$ cat config.mk
export PLATFORM = ihp-sg13g2
export DESIGN_NAME = relogio_min_hora
export DESIGN_NICKNAME = d
export VERILOG_FILES = /design/src/rtl/relogio_pkg.sv /design/src/rtl/relogio_rise_detect.sv /design/src/rtl/relogio_min_hora.sv
export SDC_FILE = /design/constraint.sdc
export NUM_CORES = 1
export LEC_CHECK = 0
export BUFFER_PORTS_ARGS = -buffer_cell sg13g2_buf_2
export CORE_AREA = 18 18 81 84
export DETAILED_ROUTE_END_ITERATION = 16
export DIE_AREA = 0 0 99 102
export GPL_TIMING_DRIVEN = 0
export PLACE_DENSITY = 0.6
export SETUP_SLACK_MARGIN = 0.05
export SYNTH_ARGS = -nofsm -noshare
export SYNTH_HDL_FRONTEND = slang
export SYNTH_SLANG_ARGS = --single-unit
$ cat constraint.sdc
create_clock -name clk -period 1.7 [get_ports clk]
set_input_delay 0.255 -clock clk [delete_from_list [all_inputs] [get_ports clk]]
set_output_delay 0.255 -clock clk [all_outputs]
set_load 0.05 [all_outputs]
$ cat src/rtl/relogio_pkg.sv
// Shared definitions for the relogio clock stages: field widths, default
// moduli and the time-setting FSM state encoding.
package relogio_pkg;

  localparam int MIN_W        = 6;
  localparam int HOUR_W       = 5;
  localparam int DEF_MIN_MOD  = 60;
  localparam int DEF_HOUR_MOD = 24;

  typedef enum logic [1:0] {
    ST_RUN      = 2'd0,
    ST_SET_HOUR = 2'd1,
    ST_SET_MIN  = 2'd2
  } set_state_t;

endpackage

$ cat src/rtl/relogio_rise_detect.sv
// Rising-edge detector for a level that is already synchronous to clk.
// The previous-sample register resets to 1, so a level that is already high
// when reset is released is not treated as a new edge.
module relogio_rise_detect (
  input  logic clk,
  input  logic reset,
  input  logic level,
  output logic rise
);

  logic prev;

  // Remember the level from the previous clock for edge comparison.
  always_ff @(posedge clk or negedge reset) begin
    if (!reset) prev <= 1'b1;
    else        prev <= level;
  end

  assign rise = level & ~prev;

endmodule

$ cat src/rtl/relogio_min_hora.sv
// Minutes/hours stage of the clock. Counts one minute per rising edge of the
// seconds-stage wrap strobe, lets the user set hours then minutes with two
// buttons, and pulses day_tick when the hours wrap back to zero.
module relogio_min_hora
  import relogio_pkg::*;
#(
  parameter int HOUR_MOD = DEF_HOUR_MOD,
  parameter int MIN_MOD  = DEF_MIN_MOD
) (
  input  logic              clk,
  input  logic              reset,
  input  logic              sec_wrap,
  input  logic              btn_mode,
  input  logic              btn_inc,
  output logic [MIN_W-1:0]  minutes,
  output logic [HOUR_W-1:0] hours,
  output logic              day_tick,
  output logic [1:0]        set_state
);

  // Last legal value of each field; comparing against these before the
  // increment keeps every register inside its modulus.
  localparam logic [MIN_W-1:0]  MIN_LAST  = MIN_W'(MIN_MOD - 1);
  localparam logic [HOUR_W-1:0] HOUR_LAST = HOUR_W'(HOUR_MOD - 1);

  logic min_ev, mode_ev, inc_ev;

  set_state_t        state_q, state_d;
  logic [MIN_W-1:0]  min_q, min_d;
  logic [HOUR_W-1:0] hour_q, hour_d;
  logic              tick_q, tick_d;

  relogio_rise_detect u_min_edge (
    .clk   (clk),
    .reset (reset),
    .level (sec_wrap),
    .rise  (min_ev)
  );

  relogio_rise_detect u_mode_edge (
    .clk   (clk),
    .reset (reset),
    .level (btn_mode),
    .rise  (mode_ev)
  );

  relogio_rise_detect u_inc_edge (
    .clk   (clk),
    .reset (reset),
    .level (btn_inc),
    .rise  (inc_ev)
  );

  // Register the FSM state, both counters and the rollover pulse.
  always_ff @(posedge clk or negedge reset) begin
    if (!reset) begin
      state_q <= ST_RUN;
      min_q   <= '0;
      hour_q  <= '0;
      tick_q  <= 1'b0;
    end else begin
      state_q <= state_d;
      min_q   <= min_d;
      hour_q  <= hour_d;
      tick_q  <= tick_d;
    end
  end

  // Next state and counter updates; the current state decides how events
  // are used, and a mode event always beats an inc event in the set states.
  always_comb begin
    state_d = state_q;
    min_d   = min_q;
    hour_d  = hour_q;
    tick_d  = 1'b0;
    case (state_q)
      ST_RUN: begin
        if (min_ev) begin
          if (min_q == MIN_LAST) begin
            min_d = '0;
            if (hour_q == HOUR_LAST) begin
              hour_d = '0;
              tick_d = 1'b1;
            end else begin
              hour_d = hour_q + 1'b1;
            end
          end else begin
            min_d = min_q + 1'b1;
          end
        end
        if (mode_ev) state_d = ST_SET_HOUR;
      end
      ST_SET_HOUR: begin
        if (mode_ev) begin
          state_d = ST_SET_MIN;
        end else if (inc_ev) begin
          hour_d = (hour_q == HOUR_LAST) ? '0 : hour_q + 1'b1;
        end
      end
      ST_SET_MIN: begin
        if (mode_ev) begin
          state_d = ST_RUN;
        end else if (inc_ev) begin
          min_d = (min_q == MIN_LAST) ? '0 : min_q + 1'b1;
        end
      end
      default: state_d = ST_RUN;
    endcase
  end

  assign minutes   = min_q;
  assign hours     = hour_q;
  assign day_tick  = tick_q;
  assign set_state = state_q;

endmodule

; Word level (Yosys, flattened, before mapping)
; Cells that the tools add are included.
[totals]
ff_bits = 17
latchBits = 0
mem_bits_rw = 0
romBits = 0
word_cells = 53
memories = 0
[classes]
add_sub_neg = 2
mul = 0
div = 0
order_cmp = 0
n_eq_ne = 13
shift = 0
mux = 19
bitwise = 6
n_reduce_logical = 6
[ops]
columns = operator, count
row1 = 5-bit two-way mux, 5
row2 = 6-bit two-way mux, 4
row3 = 2-bit != test (second input constant), 9
row4 = 6-bit case mux with 2 select lines, 1
row5 = 5-bit case mux with 2 select lines, 1
row6 = 6-bit by 1-bit adder with 6-bit output (second input constant), 1
row7 = 6-bit equality test (second input constant), 1
row8 = 2-bit two-way mux, 3
row9 = 2-bit case mux with 3 select lines, 1
row10 = 5-bit by 1-bit adder with 5-bit output (second input constant), 1
row11 = 5-bit equality test (second input constant), 1
row12 = 5-bit AND reduction, 1
row13 = 1-bit two-way mux, 4
row14 = 4-bit AND reduction, 1
row15 = 2-bit nonzero test, 2
row16 = 1-bit bitwise AND, 3
row17 = 1-bit NOT, 3
row18 = 3-bit AND reduction, 1
row19 = 2-bit by 1-bit equality test with 1-bit output (second input constant), 1
row20 = 2-bit equality test (second input constant), 1
row21 = 2-bit zero test, 1

; Logic depth before layout (Yosys ltp)
; Gate-level depths: netlist of run 1.
[depth]
depth_word = 5
ltp_mapped = 5
ltp_nobuf = 5

; Cells and area by module
; From an unflattened synthesis of run 1, not the netlist that was laid out.
[hier_totals]
hier_cells = 73
hier_area_um2 = 1400.7
[modules_own_cells]
columns = module, instances, cells_each, area_each_um2, seq_area_each_um2
row1 = relogio_min_hora, 1, 64, 1210.2, 685.8
row2 = relogio_rise_detect, 3, 3, 63.5, 49.0

; Least setup slack after synthesis of run 1
; No wires, ideal clock.
[synth_path]
path_kind = register -> register
from = register state_q[1] (netlist: set_state[1])
to = register hour_q[4] (netlist: hours[4])
setup_time_ns = 0.124
arrival_ns = 1.039
required_time_ns = 1.576
path_slack_ns = 0.538
path_stages_with_launch = 6
path_buffers = 0
path_cell_list = dfrbpq_1 nand3b_1 nor4_2 nor2_2 nor2_2 mux2_1
[synth_via]
elab_chain_len = 3
[synth_lines]
columns = element, line
row1 = from (decl), relogio_min_hora.sv:28  ; set_state_t state_q, state_d;
row2 = from (signal assigned), relogio_min_hora.sv:62  ; state_q <= state_d;
row3 = 2-bit by 1-bit equality test with 1-bit output or 2-bit zero test (tied branches), relogio_min_hora.sv:76  ; case (state_q)
row4 = 2-bit != test (no source line) or 2-bit nonzero test (tied branches), n/a
row5 = 5-bit AND reduction (no source line), n/a
row6 = to (signal assigned), relogio_min_hora.sv:64  ; hour_q <= hour_d;
row7 = to (decl), relogio_min_hora.sv:30  ; logic [HOUR_W-1:0] hour_q, hour_d;
; Several ways; a longest one is shown, not always the timed one.
; A chain may end at the register's enable or synchronous reset.

; Worst setup path in the final report of run 1
[layout_path]
from = register state_q[1] (netlist: set_state[1])
to = register hour_q[3] (netlist: hours[3])
; Same word-level chain as after synthesis.

==> key figures, run 1 <==
Global route
  – First-pass GRT wire length: 3770 um
  – Vias in the first global route: about 630
  – Overflow after GRT: 0
  – GRT Resource Usage Total: 0.0347
  – Largest net degree at the start of global routing: 9
  – Initial antenna violation count: 0

Critical path
  – WP data required: 1770 ps
  – Crit path max fanout: 7
  – R2R Path End: hours[3]
  – Cell count of the worst reg-to-reg path: 5
  – Critical path capture point type: flop
  – CP arrival: 1210 ps
  – Worst r2r src: set_state[1]
  – CP peak stage delay: around 240 ps
  – Most used cell, CP: nor2_2
  – Setup Crit Path Kind: flop to flop
  – WP buf/inv: 0
  – Crit-path cells: nand3b_1, nor4_2, nor2_2, nor2_2, mux2_1
  – Cell family with most CP delay: simple AND/OR/NAND/NOR gates
  – Slowest CP cell: dfrbpq_1
  – CP Launch Type: flop
  – Reg2reg setup slack: 560 ps

Placed design
  – GPL Wtd Cong: 0.490
  – Hpwl dp: 1760 um
  – IO Port Bufs: 18
  – DP Worst Slack: a little over 500 ps

Route
  – Antenna Nets Post-Route: 0
  – Metal2 WL: 1200 um
  – Avg WL per Cell: 21.8 um
  – Vias/cell: 5.63
  – First-pass iteration count of the detailed router: 3
  – Drc violations: 0
  – Metal4 wire length: 0 um
  – WL Metal3: 1040 um
  – Top sig layer: Metal3
  – Total Wirelength: 2240 um
  – Vias: 580
  – Initial DRC count: 27

Finish
  – Fill cells: 243
  – Commonest non-fill, non-tap cells in the layout: buf_2, dfrbpq_1, o21ai_1
  – Area Growth Syn to Fin: 16.8%
  – Ant diodes: 0
  – Nets: 107
  – Commonest non-fill, non-tap cell in the layout: buf_2
  – Layout cell share with drive strength beyond 1: 0.262

Power and ir drop
  – Gate power share: 0.301
  – Clk pwr share: 0.115
  – Pwr/cell area: 805 nW/um^2
  – Max VDD drop: 4.18 mV
  – LEAKAGE: 155 nW
  – Net Sw Frac: 0.334
  – Sw Pwr: 0.447 mW
  – Part of the power in registers: 0.584
  – Pint: 0.893 mW

Clocking
  – CTS root buf: buf_2
  – H-tree levels: 2
  – Clock Path Buffers: 2
  – Hold-fix buffers at CTS: 0
  – CTS tree: built
  – Post_cts resized: 0
  – TritonCTS Buffers: 5
  – Sink Count: 17
  – Postcts setup bufs: 0
  – Clock Latency Late Sink: between 150 and 200 ps
  – Clock transition at path regs: 50 ps

Timing
  – Setup_tns: 0 ps
  – Slew Limit Fails: 0
  – Tcrit/Tclk final: 0.672
  – Tightest Pin Transition: 224 ps
  – Worst clock skew: 7.78 ps
  – Max-slew headroom: 0.911
  – Max Freq: about 900 MHz
  – Endpoints failing hold: 0
  – Pins over their fanout limit: 0
  – Setup violators final: 0
  – Min Tclk post-route: ~1100 ps
  – Final setup margin: 558 ps
  – RSZ-0062 raised after global routing: false

Die
  – Die height: 102 um
  – Ports: 19
  – Die X: 99 um
  – Row count: 17
  – Die area: 10100 um^2
  – Starting density of the core: 0.356
  – Num tapcells: 0
  – CORE AREA: about 4000 um^2

Min path
  – Hold endpoint: u_min_edge.prev
  – Hold Path Class: input pin to flop
  – Hold depth: 2
  – Hold wc startpoint: sec_wrap

Synth
  – Register area share after synthesis: 0.584
  – Synthesized area per cell: 19.0 um^2
  – Seq cells post-synth: 17
  – Simple-gate share of the synthesized area: 0.228
  – Main combinational cell family by area after synthesis: simple AND/OR/NAND/NOR gates
  – Post-synth design cell area: 1430 um^2
  – Compound-cell area share of the yosys netlist: 0.0827
  – Ys Warns: 1
  – Mapped Cells: 75
  – Multiplexer share of the synthesized area: 0.0254
  – Xor and xnor area share after synthesis: 0.0611
  – Netlist cell types: 21
  – Syn_nets: 80

Run status
  – Status: finished clean

Run
  – Max-Cap Viols: 0
## Yosys cell counts
master    count  area, um^2
xnor2_1       4        58.1
nand2_1       7        50.8
or4_1         1        14.5
mux2_1        2        36.3
nor2_1        4        29.0
nand2b_1      3        27.2
and2_1        1        9.07
nand3b_1      3        38.1
o21ai_1      10        90.7
xor2_1        2        29.0
and4_1        1        14.5
nor2b_1       2        18.1
dfrbpq_1     17         833
inv_1         5        27.2
nor4_2        2        43.5
nor4_1        1        10.9
or2_1         2        18.1
nand4_1       1        10.9
nand3_1       2        18.1
nor2_2        2        21.8
a21oi_1       3        27.2
## worst max path at each step
stage	from	endpoint	depth (start not counted)
final	set_state[1]	hours[3]	5
after global routing	set_state[1]	hours[3]	5
after CTS	set_state[1]	hours[3]	5
after detailed placement	sec_wrap	hours[3]	6
after global placement	sec_wrap	hours[4]	6
after floorplan	set_state[1]	hours[4]	5
## layer usage
layer / global-route usage / vias to the layer above
Metal1: - / 322
Metal2: 0.0832 / 258
Metal5: 0 / -
Metal4: 0 / 0
Metal3: 0.0580 / 0
## logic make-up after synthesis
family	Yosys count
AO/OA/AOI/OAI	13
AND/OR/NAND/NOR	32
multiplexers	2
buffers and inverters	5
flip-flops	17
XOR/XNOR	6
## layout make-up
type                            count  area [um^2]  share of cell area
Clock buffer                        5         45.4              0.0272
Clock inverter                      3         16.3             0.00980
Inverter                            5         27.2              0.0163
Multi-Input combinational cell     53          566               0.340
Sequential cell                    17          833               0.500
Timing Repair Buffer               20          178               0.107
## state kept, by name (all words and copies together) (netlist names)
register	count
day_tick	1
u_min_edge.prev	1
minutes	6
hours	5
u_inc_edge.prev	1
set_state	2
u_mode_edge.prev	1
## metrics by stage
| stage | hold slack (ps) | area, um^2 | power [mW] | util | instances |
|---|---|---|---|---|---|
| after floorplan | 306 | 1430 | 1.08 | - | 75 |
| after global placement | 281 | 1590 | 1.20 | 0.396 | 93 |
| after detailed placement | 280 | 1600 | 1.21 | 0.400 | 95 |
| after CTS | 179 | 1670 | 1.35 | 0.415 | 103 |
| after global routing | 165 | 1670 | 1.41 | 0.415 | 103 |
| final | 185 | 1670 | 1.34 | 0.415 | 103 |
## power groups by stage
| stage | sequential (mW) | combinational [mW] | clock, mW |
|---|---|---|---|
| floorplan | 0.954 | 0.121 | 0 |
| global placement | 0.791 | 0.405 | 0 |
| detailed placement | 0.794 | 0.411 | 0 |
| CTS | 0.785 | 0.412 | 0.158 |
| global route | 0.799 | 0.437 | 0.176 |
| finish | 0.783 | 0.403 | 0.154 |
(Power assumes the default switching activity.)
==> run 2: changes to the inputs <==
- PLACE_DENSITY: 0.6 -> 0.62
- clock period: 1.7 -> 1 ns (I/O delays scaled with it)
==> run 2 against run 1 <==
Effect of this change: the flow now finishes with violations (setup timing); total power grew 80%; clock power grew 73%; die area is the same; sequential cell count is the same; critical endpoint unchanged; largest cell class unchanged.
==> key figures, run 2 (synthesis gave the netlist of run 1 again) <==
Route
  – Avg WL per Cell: 22.2 um (+1.8%)
  – Metal4 wire length: 46 um (+46 um)
  – WL Metal3: 1120 um (+7.7%)
  – Total Wirelength: 2640 um (+18%)
  – Vias: 637 (+9.8%)
  – Metal2 WL: 1470 um (+22%)
  – Vias/cell: 5.35 (-4.9%)
  – Antenna Nets Post-Route: 0 (unchanged)
  – First-pass iteration count of the detailed router: 4 (+1)
  – Initial DRC count: 54 (+100%)
  – Drc violations: 0 (unchanged)

Run status
  – Failing checks: setup timing
  – Status: finished with violations

Finish
  – Commonest non-fill, non-tap cells in the layout: buf_2, buf_1, o21ai_1, dfrbpq_1, inv_1
  – Layout cell share with drive strength beyond 1: 0.303 (+0.0404)
  – Final Instance Area: 1800 um^2 (+8.1%)
  – Commonest non-fill, non-tap cell in the layout: buf_2
  – Finished Layout Cells: 119 (+16%)
  – Nets: 123 (+15%)
  – Ant diodes: 0 (unchanged)
  – Max reg flops: 6 (unchanged)
  – Fill cells: 253 (+4.1%)
  – Area Growth Syn to Fin: 26.2%
  – Finished Core Util: 0.449 (+0.0335)

Global route
  – Vias in the first global route: 645 (+2.1%)
  – Largest net degree at the start of global routing: 9 (unchanged)
  – Overflow after GRT: 0 (unchanged)
  – First-pass GRT wire length: 4160 um (+10%)
  – Initial antenna violation count: 0 (unchanged)
  – GRT Resource Usage Total: 0.0404 (+0.00563)

Power and ir drop
  – Max VDD drop: 6.45 mV (+54%)
  – LEAKAGE: 144 nW (-6.9%)
  – Total Power: 2.41 mW (+80%)
  – Pwr/cell area: 1340 nW/um^2 (+66%)

Placed design
  – Post-DP Area: 1620 um^2 (+1.0%)
  – IO Port Bufs: 18 (unchanged)
  – DP Worst Slack: -116 ps (-618 ps)
  – Hpwl dp: 1850 um (+5.3%)
  – Placed insts: 95 (unchanged)
  – GPL Wtd Cong: 0.489 (-0.16%)

Clocking
  – Clock Latency Late Sink: 200 ps (+20 ps)
  – H-tree levels: 2 (unchanged)
  – Hold-fix buffers at CTS: 0 (unchanged)
  – CTS tree: built
  – TritonCTS Buffers: 5 (unchanged)
  – Clock transition at path regs: 60 ps (about the same)
  – Clock Path Buffers: 2 (unchanged)
  – Sink Count: 17 (unchanged)
  – CTS root buf: buf_2

Timing
  – Final setup margin: -28.4 ps (-586 ps)
  – Worst clock skew: 7.94 ps (+0.163 ps)
  – Endpoints failing hold: 0 (unchanged)
  – Max Freq: 972 MHz (+11%)
  – Setup violators final: 4 (+4)
  – Hold Slack: 60.9 ps (-124 ps)
  – Min Tclk post-route: 1030 ps (-114 ps)
  – Pins over their fanout limit: 0 (unchanged)
  – RSZ-0062 raised after global routing: true
  – Max-slew headroom: 0.905 (-0.00608)
  – Tcrit/Tclk final: 1.03 (+0.356)
  – Tightest Pin Transition: 239 ps (+15.2 ps)
  – Setup_tns: -80.9 ps (-80.9 ps)
  – Slew Limit Fails: 0 (unchanged)

Run
  – Max-Cap Viols: 0 (unchanged)

Die
  – Die height: 102 um (unchanged)
  – Die X: 99 um (unchanged)
  – Ports: 19 (unchanged)
  – Num tapcells: 0 (unchanged)
  – Starting density of the core: 0.356 (unchanged)
  – CORE AREA: 4010 um^2 (unchanged)
  – Die area: 10100 um^2 (unchanged)
  – Row count: 17 (unchanged)

Critical path
  – Setup Crit Path Kind: flop to flop
  – Crit-path cells: nand3b_1, buf_1, nor4_2, nor2_2, nor2_2, mux2_1
  – Cell count of the worst reg-to-reg path: 6 (+1)
  – Crit path max fanout: 4 (-3)
  – Most used cell, CP: nor2_2
  – Slowest CP cell: dfrbpq_2
  – CP arrival: 1110 ps (-100 ps)
  – CP Launch Type: flop
  – WP data required: 1080 ps (-690 ps)
  – Critical path capture point type: flop
  – CP peak stage delay: 210 ps (-30 ps)

Min path
  – Hold Path Class: input pin to flop
  – Hold depth: 2 (unchanged)
-- run 2: cell count changes in the layout (fill, tap and decap cells not counted) --
cell,before,now
buf_2,23,24
dfrbpq_1,17,10
buf_1,2,17
nand2_1,7,6
nand2_2,0,1
dfrbpq_2,0,7
-- run 2: worst paths after layout --
| path | startpoint | slack, ps | end |
|---|---|---|---|
| setup / recovery | set_state[0] | -30 | hours[3] |
| setup reg to reg | set_state[0] | -30 | hours[3] |
| max in group asynchronous | reset | 280 | hours[1] |
| hold reg to reg | minutes[1] | 290 | minutes[1] |
| hold / removal | sec_wrap | 60 | u_min_edge.prev |
| min in group asynchronous | reset | 140 | minutes[5] |
-- run 2: layer usage --
metal / vias up / global-route usage / share of wire
Metal4: 0 / 0 / 0.017
Metal2: 274 / 0.102 / 0.56
Metal5: - / 0 / 0
Metal1: 355 / - / -
Metal3: 8 / 0.0635 / 0.42
-- run 2: final cells by class --
cell class,count,area (um^2),share of cell area
clock inverters,3,16.3,0.00907
multi-input cells,53,570,0.317
flip-flops and latches,17,846,0.470
clock buffers,5,45.4,0.0252
inverters,5,27.2,0.0151
repair buffers,36,296,0.164
-- run 2: where the power goes --
part / total (mW) / switching [mW] / internal (mW)
logic: 0.804 / 0.511 / 0.293
registers: 1.34 / 0.139 / 1.20
clock network: 0.267 / 0.159 / 0.108
-- run 2: worst max-delay path: cells and delay by family (launching register included) --
family / cells / cell delay (ps)
mux: 1 / 170
buf+inv: 1 / 90
simple gates: 4 / 440
flops: 1 / 210
-- run 2: repair_timing --
item / 4_1_cts / 5_1_grt
gates resized for setup: 1 / 1
setup endpoints to repair: 10 / 10
pin swaps: 8 / 10
setup buffers: 11 / 8
==> run 3: changes to the inputs <==
- REMOVE_ABC_BUFFERS: default -> 1
==> run 3 against run 2 <==
Effect of this change: core utilization up 1.1 points; clock power is essentially flat; highest routed layer unchanged; global-route usage up 0.083 points; first-iteration DRC count did not move; fmax up 0.49%; critical path type unchanged; sequential share of layout area fell by 1.2 points; clock skew decreased by 4.9 ps; critical path depth unchanged; design area grew 2.5%; the run still ends with setup timing unresolved.
==> key figures, run 3 (synthesis gave the netlist of run 1 again) <==
Timing
  – Endpoints failing hold: 0 (unchanged)
  – Tcrit/Tclk final: 1.02 (-0.00497)
  – Min Tclk post-route: 1020 ps (-4.97 ps)
  – Hold Slack: 75.7 ps (+14.8 ps)
  – Setup_tns: -44.3 ps (+36.6 ps)
  – Slew Limit Fails: 0 (unchanged)
  – RSZ-0062 raised after global routing: true
  – Worst clock skew: 3.02 ps (-4.92 ps)
  – Final setup margin: -23.4 ps (+4.97 ps)
  – Tightest Pin Transition: 233 ps (-6.83 ps)
  – Max-slew headroom: 0.907 (+0.00272)
  – Max Freq: 977 MHz (+0.49%)
  – Pins over their fanout limit: 0 (unchanged)
  – Setup violators final: 2 (-2)

Clocking
  – Clock Latency Late Sink: 190 ps (about the same)
  – Hold-fix buffers at CTS: 0 (unchanged)
  – Sink Count: 17 (unchanged)
  – CTS tree: built
  – H-tree levels: 2 (unchanged)
  – Clock transition at path regs: 50 ps (about the same)
  – TritonCTS Buffers: 5 (unchanged)
  – CTS root buf: buf_2
  – Clock Path Buffers: 2 (unchanged)

Run status
  – Status: finished with violations
  – Failing checks: setup timing

Finish
  – Finished Layout Cells: 120 (+0.84%)
  – Ant diodes: 0 (unchanged)
  – Max reg flops: 6 (unchanged)
  – Commonest non-fill, non-tap cell in the layout: buf_2
  – Area Growth Syn to Fin: 29.4%
  – Layout cell share with drive strength beyond 1: 0.367 (+0.0641)
  – Commonest non-fill, non-tap cells in the layout: buf_2, buf_1, o21ai_1, dfrbpq_1, inv_1
  – Nets: 124 (+0.81%)

Die
  – Die X: 99 um (unchanged)
  – Row count: 17 (unchanged)
  – Ports: 19 (unchanged)
  – Die area: 10100 um^2 (unchanged)
  – Starting density of the core: 0.356 (unchanged)
  – CORE AREA: 4010 um^2 (unchanged)
  – Die height: 102 um (unchanged)
  – Num tapcells: 0 (unchanged)

Power and ir drop
  – LEAKAGE: 140 nW (-3.2%)
  – Max VDD drop: 5.88 mV (-8.7%)
  – Pwr/cell area: 1320 nW/um^2 (-1.4%)
  – Total Power: 2.43 mW (+1.1%)

Route
  – Metal4 wire length: 30 um (-35%)
  – Avg WL per Cell: 22.8 um (+2.9%)
  – Vias/cell: 5.49 (+2.6%)
  – WL Metal3: 1170 um (+4.5%)
  – First-pass iteration count of the detailed router: 2 (-2)
  – Antenna Nets Post-Route: 0 (unchanged)
  – Vias: 659 (+3.5%)
  – Metal2 WL: 1530 um (+4.4%)
  – Total Wirelength: 2730 um (+3.7%)
  – Drc violations: 0 (unchanged)
  – Initial DRC count: 54 (unchanged)

Critical path
  – Setup Crit Path Kind: flop to flop
  – Crit-path cells: buf_1, nor2b_2, and4_1, nor2_2, nor2_2, mux2_1
  – Critical path capture point type: flop
  – CP peak stage delay: 200 ps (about the same)
  – Most used cell, CP: nor2_2
  – CP Launch Type: flop
  – WP buf/inv: 1 (unchanged)
  – Cell family with most CP delay: simple AND/OR/NAND/NOR gates
  – CP arrival: 1100 ps (about the same)
  – WP data required: 1080 ps (about the same)
  – Crit path max fanout: 4 (unchanged)
  – Slowest CP cell: dfrbpq_2

Global route
  – Overflow after GRT: 0 (unchanged)
  – GRT Resource Usage Total: 0.0412 (+0.000834)
  – Initial antenna violation count: 0 (unchanged)
  – Vias in the first global route: 696 (+7.9%)
  – First-pass GRT wire length: 4310 um (+3.5%)
  – Largest net degree at the start of global routing: 9 (unchanged)

Placed design
  – IO Port Bufs: 18 (unchanged)
  – DP Worst Slack: -150 ps (-34.3 ps)
  – Hpwl dp: 1820 um (-1.7%)
  – Placed insts: 95 (unchanged)
  – GPL Wtd Cong: 0.490 (+0.27%)

Min path
  – Hold Path Class: input pin to flop

Run
  – Max-Cap Viols: 0 (unchanged)
run 3: final cells by class:
cell class              instances  area (um^2)
fillers                       263         2160
multi-input cells              53          597
inverters                       5         27.2
clock inverters                 3         16.3
clock buffers                   5         45.4
repair buffers                 37          314
flip-flops and latches         17          846
run 3: repair_timing:
| action | 4_1_cts | 5_1_grt |
|---|---|---|
| pin swaps | 8 | 11 |
| setup buffers | 17 | 2 |
| resized for setup | 10 | 6 |
| endpoints found under the setup margin | 10 | 11 |
| cloned | 0 | 0 |
run 3: worst reg2reg max path, delay by kind of cell (launching register included):
kind                   cells  stage delay (ps)
AND/OR/NAND/NOR            4              450
flip-flops                 1              200
multiplexers               1              170
buffers and inverters      1               80
run 3: per-stage QoR:
step,area [um^2],util
floorplan,1430,-
global placement,1590,0.396
detailed placement,1600,0.400
CTS,1820,0.453
global route,1850,0.460
finish,1850,0.460
run 3: path summary, 6_finish.rpt:
path | startpoint | to | slack (ps) | cells after the start
setup / recovery | set_state[0] | hours[3] | -20 | 6
hold / removal | btn_mode | u_mode_edge.prev | 80 | 2
setup reg to reg | set_state[0] | hours[3] | -20 | 6
hold reg to reg | minutes[0] | minutes[0] | 300 | 1
max in group asynchronous | reset | minutes[0] | 290 | 3
min in group asynchronous | reset | minutes[5] | 150 | 1
run 3: routing by layer:
| layer | vias up | part of all wire | track usage |
|---|---|---|---|
| Metal1 | 356 | - | - |
| Metal2 | 297 | 0.56 | 0.104 |
| Metal3 | 6 | 0.43 | 0.0647 |
| Metal4 | 0 | 0.011 | 0 |
| Metal5 | - | 0 | 0 |
run 3: report_power, final:
part           switching (mW)  total (mW)  internal [mW]
registers               0.122        1.32           1.20
clock network           0.156       0.264          0.108
logic                   0.546       0.852          0.306
